$ cat config.mk
export PLATFORM = asap7
export DESIGN_NAME = imem_loader
export DESIGN_NICKNAME = d
export VERILOG_FILES = /design/src/rtl/imem_loader_pkg.sv /design/src/rtl/imem_byte_packer.sv /design/src/rtl/imem_loader.sv
export SDC_FILE = /design/constraint.sdc
export NUM_CORES = 1
export LEC_CHECK = 0
export BUFFER_PORTS_ARGS = -buffer_cell BUFx4_ASAP7_75t_R
export CAP_MARGIN = 20
export CORE_MARGIN = 1.2
export CORE_UTILIZATION = 63
export CORNER = TC
export DETAILED_ROUTE_END_ITERATION = 7
export PLACE_DENSITY = 0.95
export SYNTH_ARGS = -nofsm -noshare
export SYNTH_HDL_FRONTEND = slang
export SYNTH_SLANG_ARGS = --single-unit
export TNS_END_PERCENT = 50
$ cat constraint.sdc
# times in ps, capacitances in fF
create_clock -name clk -period 640 [get_ports clk]
set_input_delay 32 -clock clk [delete_from_list [all_inputs] [get_ports clk]]
set_output_delay 32 -clock clk [all_outputs]
set_load 2 [all_outputs]
$ cat src/rtl/imem_loader_pkg.sv
// Shared constants and state encoding for the instruction-memory loader.
// Sized for the default instruction memory; instances may override widths.
package imem_loader_pkg;
  localparam int MEM_ADDR_WIDTH = 10;
  localparam int IMEM_DEPTH = 1024;
  localparam int WORD_WIDTH = 32;
  localparam int BYTES_PER_WORD = 4;

  typedef enum logic [1:0] {
    LD_IDLE,
    LD_LOAD,
    LD_WRITE,
    LD_DONE
  } ld_state_e;
endpackage

$ cat src/rtl/imem_byte_packer.sv
// Little-endian byte-to-word assembly for the instruction-memory loader.
// Holds the byte index and the partially built word.
module imem_byte_packer
  import imem_loader_pkg::*;
(
  input  logic                  clk,
  input  logic                  reset,
  input  logic                  clr,
  input  logic                  shift_en,
  input  logic [7:0]            byte_in,
  output logic [WORD_WIDTH-1:0] word,
  output logic                  last_byte
);

  logic [1:0]            idx_q;
  logic [WORD_WIDTH-1:0] asm_q;

  always_ff @(posedge clk or posedge reset) begin
    if (reset) begin
      idx_q <= '0;
      asm_q <= '0;
    end else if (clr) begin
      idx_q <= '0;
      asm_q <= '0;
    end else if (shift_en) begin
      asm_q[{idx_q, 3'b000} +: 8] <= byte_in;
      idx_q <= idx_q + 2'd1;
    end
  end

  assign word = asm_q;
  assign last_byte = (idx_q == 2'(BYTES_PER_WORD - 1));

endmodule

$ cat src/rtl/imem_loader.sv
// Boot-link loader: packs a byte stream into words, writes the instruction
// memory and releases the core once the whole image is in place.
module imem_loader
  import imem_loader_pkg::*;
#(
  parameter int ADDR_WIDTH = MEM_ADDR_WIDTH,
  parameter int MEM_DEPTH  = IMEM_DEPTH,
  parameter int WORD_WIDTH = imem_loader_pkg::WORD_WIDTH
) (
  input  logic                  clk,
  input  logic                  reset,
  input  logic                  start,
  input  logic [ADDR_WIDTH:0]   num_words,
  input  logic                  abort,
  input  logic                  in_valid,
  input  logic [7:0]            in_data,
  output logic                  in_ready,
  output logic                  mem_we,
  output logic [ADDR_WIDTH-1:0] mem_addr,
  output logic [WORD_WIDTH-1:0] mem_wdata,
  output logic                  busy,
  output logic                  done,
  output logic                  cpu_hold
);

  localparam logic [ADDR_WIDTH:0] DEPTH_C = (ADDR_WIDTH + 1)'(MEM_DEPTH);

  ld_state_e             state_q, state_d;
  logic [ADDR_WIDTH:0]   cnt_q, cnt_d, clamp;
  logic [ADDR_WIDTH-1:0] addr_q, addr_d;
  logic [ADDR_WIDTH-1:0] waddr_q, waddr_d;
  logic [WORD_WIDTH-1:0] wdata_q, wdata_d;
  logic                  we_q, we_d;
  logic                  pk_clr, pk_shift, pk_last;
  logic [imem_loader_pkg::WORD_WIDTH-1:0] pk_word;

  imem_byte_packer u_packer (
    .clk       (clk),
    .reset     (reset),
    .clr       (pk_clr),
    .shift_en  (pk_shift),
    .byte_in   (in_data),
    .word      (pk_word),
    .last_byte (pk_last)
  );

  assign clamp    = (num_words > DEPTH_C) ? DEPTH_C : num_words;
  assign in_ready = (state_q == LD_LOAD) && !abort;
  assign pk_shift = in_valid && in_ready;
  assign busy     = (state_q == LD_LOAD) || (state_q == LD_WRITE);
  assign done     = (state_q == LD_DONE);
  assign cpu_hold = (state_q != LD_DONE);
  // abort squashes a write that is already registered for this cycle
  assign mem_we    = we_q && !abort;
  assign mem_addr  = waddr_q;
  assign mem_wdata = wdata_q;

  always_ff @(posedge clk or posedge reset) begin
    if (reset) begin
      state_q <= LD_IDLE;
      cnt_q   <= '0;
      addr_q  <= '0;
      waddr_q <= '0;
      wdata_q <= '0;
      we_q    <= 1'b0;
    end else begin
      state_q <= state_d;
      cnt_q   <= cnt_d;
      addr_q  <= addr_d;
      waddr_q <= waddr_d;
      wdata_q <= wdata_d;
      we_q    <= we_d;
    end
  end

  always_comb begin
    state_d = state_q;
    cnt_d   = cnt_q;
    addr_d  = addr_q;
    waddr_d = waddr_q;
    wdata_d = wdata_q;
    we_d    = 1'b0;
    pk_clr  = 1'b0;
    unique case (state_q)
      LD_IDLE, LD_DONE: begin
        if (start) begin
          cnt_d   = clamp;
          addr_d  = '0;
          pk_clr  = 1'b1;
          state_d = (clamp == '0) ? LD_DONE : LD_LOAD;
        end
      end
      LD_LOAD: begin
        if (abort) begin
          pk_clr  = 1'b1;
          state_d = LD_IDLE;
        end else if (pk_shift && pk_last) begin
          we_d    = 1'b1;
          waddr_d = addr_q;
          wdata_d = {in_data, pk_word[WORD_WIDTH-9:0]};
          state_d = LD_WRITE;
        end
      end
      LD_WRITE: begin
        if (abort) begin
          pk_clr  = 1'b1;
          state_d = LD_IDLE;
        end else if ({1'b0, addr_q} == cnt_q - 1'b1) begin
          state_d = LD_DONE;
        end else begin
          addr_d  = addr_q + 1'b1;
          state_d = LD_LOAD;
        end
      end
      default: state_d = LD_IDLE;
    endcase
  end

endmodule

# After elaboration in Yosys (flattened, before gate mapping)
# Index checks and enable logic that the tools add are counted.
word_totals:
  register_bits: 100
  inputBits: 24
  output_inout_bits: 47
  wordCells: 65
classes:
  n_addsub: 4
  magnitude_cmp: 1
  n_eq_ne: 10
  shifts: 2
  muxes: 23
  bitwise: 1
  reduce_logical: 16
ops:
  columns: ["operator", "n"]
  rows:
  - ["$mux W32", 2]
  - ["$bwmux W32", 1]
  - ["$shift A8 B7 Y32 const A", 1]
  - ["$shiftx A8 B7 Y32", 1]
  - ["$mux W10", 3]
  - ["$pmux W10 S2", 1]
  - ["$mux W2", 8]
  - ["$eq A10 B11 Y1", 1]
  - ["$gt A11 B11 Y1 const B", 1]
  - ["$logic_not A11 Y1", 1]
  - ["$mux W11", 1]
  - ["$sub A11 B1 Y11 const B", 1]
  - ["$add A10 B1 Y10 const B", 1]
  - ["$ne A2 B2 Y1 const B", 4]
  - ["$neg A5 Y7", 1]
  - ["$eq A2 B2 Y1 const B", 3]
  - ["$pmux W2 S3", 1]
  - ["$mux W1", 5]
  - ["$logic_and A1 B1 Y1", 4]
  - ["$reduce_and A2 Y1", 2]
  - ["$reduce_and A4 Y1", 1]
  - ["$reduce_bool A2 Y1", 2]
  - ["$reduce_or A2 Y1", 2]
  - ["$ne A3 B2 Y1 const B", 1]
  - ["8 further kinds", 8]

# Depth between registers and ports, before layout
# Gate-level depths: netlist of the first run.
depth:
  depth_word: 7
  mapped_depth: 11
  ltp_nobuf: 7

# Modules after synthesis
# From an unflattened synthesis of the first run, not the netlist that was laid out.
unflattened:
  cells_unflattened: 573
  hier_area_um2: 78.688
by_module_without_submodules:
  columns: ["mod", "instances", "cells_each", "area_each_um2", "seq_area_each_um2"]
  rows:
  - ["imem_loader", 1, 374, 52.051, 25.019]
  - ["imem_byte_packer", 1, 199, 26.638, 12.889]

# Worst setup path after synthesis of the first run
# No wires, ideal clock.
synth_timing:
  kind: "reg2reg"
  from: "register cnt_q[1]"
  to: "register addr_q[9]"
  setup_time_ps: 19.0
  t_arrival_ps: 310.8
  required_ps: 621.0
  slack_ps: 310.2
  path_stages_with_launch: 8
  n_path_buf: 0
  synth_period_minus_slack_ps: 329.8
  path_cell_list: "DFFASRHQNx1 AND5x2 AND3x4 XNOR2x1 AOI221x1 NAND3x1 AND4x1 AO211x2"
synth_between:
  elab_chain_len: 4
synth_rtl:
  columns: ["item", "line_no", "rtl"]
  rows:
  - ["start, declared", "imem_loader.sv:29", "logic [ADDR_WIDTH:0] cnt_q, cnt_d, clamp;"]
  - ["start signal, assigned", "imem_loader.sv:68", "cnt_q <= cnt_d;"]
  - ["$sub A11 B1 Y11", "imem_loader.sv:108", "end else if ({1'b0, addr_q} == cnt_q - 1'b1) begin"]
  - ["$eq A10 B11 Y1", "imem_loader.sv:108", null]
  - ["$ne A2 B2 Y1 (no source line)", null, null]
  - ["$reduce_and A4 Y1 (no source line)", null, null]
  - ["end signal, assigned", "imem_loader.sv:69", "addr_q <= addr_d;"]
  - ["end, declared", "imem_loader.sv:30", "logic [ADDR_WIDTH-1:0] addr_q, addr_d;"]
# Every way passes these cells.
# A chain may end at the register's enable or synchronous reset.

# Worst setup path after layout of the first run
layout_timing:
  from: "register state_q[0]"
  to: "register wdata_q[1] (netlist: mem_wdata[1])"
layout_between:
  elab_chain_len: 5
layout_rtl:
  columns: ["item", "line_no", "rtl"]
  rows:
  - ["start, declared", "imem_loader.sv:28", "ld_state_e state_q, state_d;"]
  - ["start signal, assigned", "imem_loader.sv:67", "state_q <= state_d;"]
  - ["$eq A2 B1 Y1 *", "imem_loader.sv:48, imem_loader.sv:84", null]
  - ["$logic_and A1 B1 Y1", "imem_loader.sv:48", "assign in_ready = (state_q == LD_LOAD) && !abort;"]
  - ["$logic_and A1 B1 Y1", "imem_loader.sv:49", "assign pk_shift = in_valid && in_ready;"]
  - ["$logic_and A1 B1 Y1", "imem_loader.sv:97", "end else if (pk_shift && pk_last) begin"]
  - ["$reduce_and A3 Y1 (no source line) *", null, null]
  - ["end signal, assigned", "imem_loader.sv:71", "wdata_q <= wdata_d;"]
  - ["end, declared", "imem_loader.sv:32", "logic [WORD_WIDTH-1:0] wdata_q, wdata_d;"]
# Mark *: on every way between the ends. The rest lies on a longest branch, timed or not.

==> reports/qor.txt, run 1 <==
minimum clock period: 446 ps
Setup WS pre-CTS: 222 ps
FP Rows: 38
GRT M3 Usage: 21.6%
Async SR Flop Fraction: 100%
Routed WL per cell: 1.80 um
Mapped Cells: 471
crit path cell chain: INVx2, AND3x1, NAND2x1, OR3x1, INVx2, OA21x2
utilization after layout: 79.1%
Final period util: 69.6%
Max Root-Sink Buffers: 2
Yosys cell types: 38
worst hold path type: in2reg
Chip Height: 12.9 um
Die X: 12.9 um
Final Net Count: 666
placed instance area: 81.2 um^2
I/O Pins: 71
CP Data Required Time: 690 ps
Core Area: 107 um^2
pwr dens: 6150 nW/um^2
Worst-Skew Late Latency: 69 ps
status: finished clean
CTS HTree Levels: 3
Leak: 68.4 nW
share of cells above drive strength 1: 36.4%
Worst Max-Slew Pin Slew: 278 ps
reg-to-reg startpoint: state_q[0]
DRC: 0
antenna diode instance count: 0
Worst-path clk slew: 45 ps
Hold Crit Start: start
Avg Synthesized Cell Area: 0.147 um^2
sequential cell area: 34.9 um^2
port bufs: 70
Vias/cell: 6.72
highest clock rate: 2.24 GHz
final wirelength: 1.30 mm
Main synth FF type: DFFASRHQNx1
Yosys warning count: 1
# resized after CTS: 0
slowest stage delay, CP: 102 ps
GRT Max-Usage Layer: M3
critical path arrival: 495 ps
synth top area cells: DFFASRHQNx1 (50%), NAND2x1 (8.3%), OA21x2 (6.9%)
slew margin rel.: 13.2%
Synth top area share: 50.3%
clock root buffer: BUFx2
Post-Syn Area: 69.3 um^2
HPWL after detailed placement: 969 um
CP max-delay cell: DFFASRHQNx1
global router's overall resource usage: 9.85%
Fin Setup TNS: 0 ps
antenna-violating nets left: 0
fillers: 460
Setup Skew: 7.09 ps
GRT overflow: 0
number of clock sinks: 92
crit-path max FO: 61
Die Area: 166 um^2
most used cell, CP: INVx2
Worst Setup SP: state_q[0]
CTS tree: built
flops & latches, synth: 92
fin area: 84.6 um^2
maximum number of pins on one net before global-route repair: 62
first-pass GRT wire length: 2.15 mm
hold slack: 8.43 ps
Multi-input gate area: 29.3 um^2
grt M2 use: 20.6%
First DRT Iteration DRCs: 162
M4 GRT Util: 2.20%
Max Slew Vio Count: 0
gpl congestion: 0.569
CP Class: reg2reg
vias in the first global route: 4478
Post-CTS Setup Repair Bufs: 0
Syn-to-layout area delta: 22.0%
max_cap viols: 0
Final WS setup: 194 ps
setup violators final: 0
startpoint types: flop
unrepaired setup endpoints after global routing: false
CTS buffer count: 9
via count: 4849
Final Hold Viols: 0
Initial Utilization: 64.8%
cell taking the most area after synthesis: DFFASRHQNx1
drt first pass iters: 4
Seq/Total Area, Yosys: 50.3%
Peak VDD IR: 2840 uV
Worst setup EP type: flop
layer usage:
| layer | wire length, um | vias to the layer above | part of all wire, % |
|---|---|---|---|
| M1 | - | 1797 | - |
| M2 | 408 | 2643 | 31 |
| M3 | 704 | 346 | 54 |
| M4 | 132 | 63 | 10 |
| M5 | 56 | 0 | 4.3 |
| M6 | 0 | 0 | 0 |
| M7 | 0 | - | 0 |
sequential cells by signal, indices dropped and copies added (netlist names):
register	flops
u_packer.idx_q	2
state_q	2
addr_q	10
mem_wdata	32
cnt_q	11
mem_addr	10
u_packer.word	24
we_q	1
final cells by class:
type / count / share of cell area (%)
sequential: 92 / 41.2
tie: 92 / 4.76
multi-input combinational: 282 / 34.6
timing repair buffer: 94 / 11.0
inverter: 71 / 3.74
tap: 76 / 2.62
clock buffer: 12 / 1.50
clock inverter: 3 / 0.603
placed cells by master, fill, tap and decap left out, types with 6 or more instances in the layout:
master	synthesis	routed
OR4x1	6	6
AND4x1	8	8
BUFx2	17	31
XNOR2x2	6	6
NAND2x1	66	66
OR2x2	16	16
TIEHIx1	1	92
INVx1	69	68
AND3x1	20	20
NOR2x1	9	9
XOR2x2	7	7
OA21x2	47	47
BUFx4	0	70
OR3x1	14	14
OA211x2	29	29
AND2x2	11	11
AO21x1	20	20
DFFASRHQNx1	92	92
repair_timing:
item	CTS	global route
hold buffers	21	1
setup endpoints to repair	0	0
endpoints found under the hold margin	80	1
cells by family (layout without fill, tap and decap cells):
group / after synthesis / after routing / share of synthesized area, %
AO/OA/AOI/OAI: 112 / 112 / 18.2
XOR/XNOR: 14 / 14 / 3.26
AND/OR/NAND/NOR: 156 / 156 / 20.8
flip-flops: 92 / 92 / 50.3
buffers and inverters: 96 / 180 / 7.40
other: 1 / 92 / 0.0631
metrics by stage:
stage | total power [mW] | instances
finish | 0.520 | 722
global route | 0.538 | 722
CTS | 0.519 | 721
detailed placement | 0.425 | 685
global placement | 0.418 | 684
floorplan | 0.387 | 562
where the power goes:
group / internal, mW / switching (mW) / leakage, nW
logic: 0.116 / 0.112 / 52.7
clock network: 0.0368 / 0.0587 / 1.91
registers: 0.160 / 0.0365 / 13.9
Yosys cell counts, drive strengths merged (8+ instances only):
master and n:
AND2 11, AND3 21, AND4 8, AO21 20
BUF 25, DFFASRHQN 92, INV 71, NAND2 66
NOR2 9, OA21 47, OA211 29, OR2 16
OR3 14
worst max-delay path: cells and delay by family, from the launching register on:
family,cells,cell delay [ps]
and+or+nand+nor,3,110
DFF,1,102
AOI/OAI and AO/OA,1,54
buffers and inverters,2,122
path summary, 6_finish.rpt:
kind                                     to  slack (ps)  cells after the start
max                            mem_wdata[1]         194                      6
min                              state_q[1]           8                      4
max in group asynchronous  u_packer.word[0]         526                      4
min in group asynchronous        state_q[1]          10                      3
max reg2reg                    mem_wdata[1]         194                      6
min reg2reg                   mem_wdata[19]          64                      2
Power figures use the tool's default switching activity.
==> inputs of run 2 (changes only) <==
CORE_UTILIZATION = 53   (was 63)
PLACE_DENSITY = 0.89   (was 0.95)
clock period = 360 ps   (was 640 ps; I/O delays follow)
==> run 2 against run 1 <==
Compared with the run above: the run now ends with negative hold slack unresolved; die area increased by 15%; first-iteration DRC count increased by 22%; register-to-register slack lost 180 ps; largest power group unchanged; combinational power up 93%; maximum frequency grew 29%; count of clock-buffer cells in the layout is 2 lower; clock skew decreased by 2.2 ps; largest cell class unchanged; highest routed layer unchanged; sequential power is 73% higher; wire length grew 5.3%; clock power is 83% higher.
==> reports/qor.txt, run 2 (synthesis results as in run 1) <==
status: finished with violations (was finished clean)
failing checks: negative hold slack
global router's overall resource usage: 8.99% (was 9.85%)
slew margin rel.: 26.6% (was 13.2%)
antenna diode instance count: 0 (unchanged)
antenna-violating nets left: 0 (unchanged)
CP max-delay cell: DFFASRHQNx1 (unchanged)
First DRT Iteration DRCs: 198 (was 162)
most used cell, CP: AND3x1 (was INVx2)
crit-path max FO: 9 (was 61)
clock root buffer: BUFx4 (was BUFx2)
Post-CTS Setup Repair Bufs: 0 (unchanged)
Syn-to-layout area delta: 23.8% (was 22.0%)
minimum clock period: 346 ps (was 446 ps)
startpoint types: flop (unchanged)
critical path arrival: 396 ps (was 495 ps)
highest clock rate: 2.89 GHz (was 2.24 GHz)
Psw: 0.381 mW (was 0.208 mW)
Vias/cell: 6.54 (was 6.72)
vias in the first global route: 4541 (was 4478)
final wirelength: 1.37 mm (was 1.30 mm)
placed instance area: 82.2 um^2 (was 81.2 um^2)
fin area: 85.8 um^2 (was 84.6 um^2)
max reg flops: 32 (unchanged)
Max Slew Vio Count: 0 (unchanged)
gpl congestion: 0.525 (was 0.569)
Switching Fraction: 39.9% (about the same)
Final Net Count: 680 (was 666)
via count: 4860 (was 4849)
I/O Pins: 71 (unchanged)
Setup WS pre-CTS: 21.9 ps (was 222 ps)
pwr dens: 11100 nW/um^2 (was 6150 nW/um^2)
GRT overflow: 0 (unchanged)
max_cap viols: 0 (unchanged)
FP Rows: 41 (was 38)
port bufs: 70 (unchanged)
CP Data Required Time: 410 ps (was 690 ps)
Setup Skew: 4.93 ps (was 7.09 ps)
Routed WL per cell: 1.85 um (was 1.80 um)
maximum number of pins on one net before global-route repair: 60 (was 62)
CP Class: reg2reg (unchanged)
clock share of power: 18.3% (was 18.4%)
Logic pwr share: 46.1% (was 43.8%)
Max Root-Sink Buffers: 2 (unchanged)
Die Area: 191 um^2 (was 166 um^2)
Die X: 13.8 um (was 12.9 um)
Worst Max-Slew Pin Slew: 235 ps (was 278 ps)
commonest non-fill, non-tap cells in the layout: DFFASRHQNx1 (92), TIEHIx1 (92), BUFx4 (79) (was DFFASRHQNx1 (92), TIEHIx1 (92), BUFx4 (70))
share of cells above drive strength 1: 37.8% (was 36.4%)
Worst-Skew Late Latency: 67 ps (was 69 ps)
Worst-path clk slew: 29 ps (was 45 ps)
unrepaired setup endpoints after global routing: false (unchanged)
Power Internal: 0.575 mW (was 0.313 mW)
Final WS setup: 13.8 ps (was 194 ps)
Final Hold Viols: 3 (was 0)
DRC: 0 (unchanged)
hold slack: -5.30 ps (was 8.43 ps)
slowest stage delay, CP: 83 ps (was 102 ps)
first-pass GRT wire length: 2.24 mm (was 2.15 mm)
Initial Utilization: 55.2% (was 64.8%)
Core Area: 126 um^2 (was 107 um^2)
CTS buffer count: 9 (unchanged)
number of clock sinks: 92 (unchanged)
Chip Height: 13.8 um (was 12.9 um)
CTS tree: built (unchanged)
worst-case reg-to-reg path depth: 7 (was 6)
CTS HTree Levels: 3 (unchanged)
Leak: 70.2 nW (was 68.4 nW)
worst hold path type: in2async (was in2reg)
drt first pass iters: 4 (unchanged)
setup violators final: 0 (unchanged)
Worst setup EP type: flop (unchanged)
critical path depth: 7 (was 6)
delay-heaviest family, CP: simple AND/OR/NAND/NOR gates (was buffers and inverters)
Peak VDD IR: 3640 uV (was 2840 uV)
HPWL after detailed placement: 1.01 mm (was 969 um)
WP buf/inv: 0 (was 2)
crit path cell chain: AND3x1, XNOR2x2, OA211x2, NOR2x1, AND3x1, AO221x1, OA21x2 (was INVx2, AND3x1, NAND2x1, OR3x1, INVx2, OA21x2)
fillers: 600 (was 460)
Final period util: 96.2% (was 69.6%)
register share of total power: 35.6% (was 37.8%)
Fin Setup TNS: 0 ps (unchanged)
## run 2: per-layer routing
metal / track usage (%) / share of wire (%) / routed length, um
M7: 0 / 0 / 0
M6: 0 / 0 / 0
M5: 3.17 / 3.1 / 43
M4: 2.18 / 7.7 / 106
M3: 19.3 / 53 / 730
M2: 19.2 / 36 / 490
## run 2: worst paths after layout
path	start	end	slack (ps)
setup / recovery	cnt_q[1]	state_q[1]	14
min in group clk	num_words[5]	cnt_q[5]	5
hold / removal	reset	mem_addr[8]	-5
setup reg to reg	cnt_q[1]	state_q[1]	14
hold reg to reg	u_packer.word[22]	mem_wdata[22]	68
max in group asynchronous	reset	mem_wdata[4]	265
## run 2: worst min-delay path: cells and delay by family
family / cells / cell delay, ps
buffers and inverters: 3 / 86
## run 2: what timing repair did
action / in CTS / in global routing
hold endpoints to repair: 84 / 0
resized for setup: 0 / 0
hold buffers: 24 / 0
setup endpoints to repair: 0 / 0
## run 2: cell type report
| cell class | count | area [um^2] | share of cell area (%) |
|---|---|---|---|
| tap | 82 | 2.39 | 2.79 |
| inverter | 71 | 3.16 | 3.69 |
| clock buffer | 10 | 1.09 | 1.27 |
| clock inverter | 6 | 0.773 | 0.900 |
| timing repair buffer | 108 | 10.2 | 11.9 |
| multi-input combinational | 282 | 29.3 | 34.1 |
| tie | 92 | 4.02 | 4.69 |
| sequential | 92 | 34.9 | 40.6 |
## run 2: power by group through the flow
stage	clock, mW	sequential [mW]	combinational [mW]
final	0.175	0.340	0.441
after global routing	0.186	0.344	0.461
after CTS	0.177	0.340	0.439
after detailed placement	0	0.347	0.431
after global placement	0	0.345	0.424
after floorplan	0	0.339	0.348
## run 2: through the flow
step	power [mW]	instances	utilization (%)
after floorplan	0.687	562	-
after global placement	0.769	703	65.5
after detailed placement	0.778	703	65.5
after CTS	0.956	743	68.4
after global routing	0.992	743	68.4
final	0.957	743	68.4
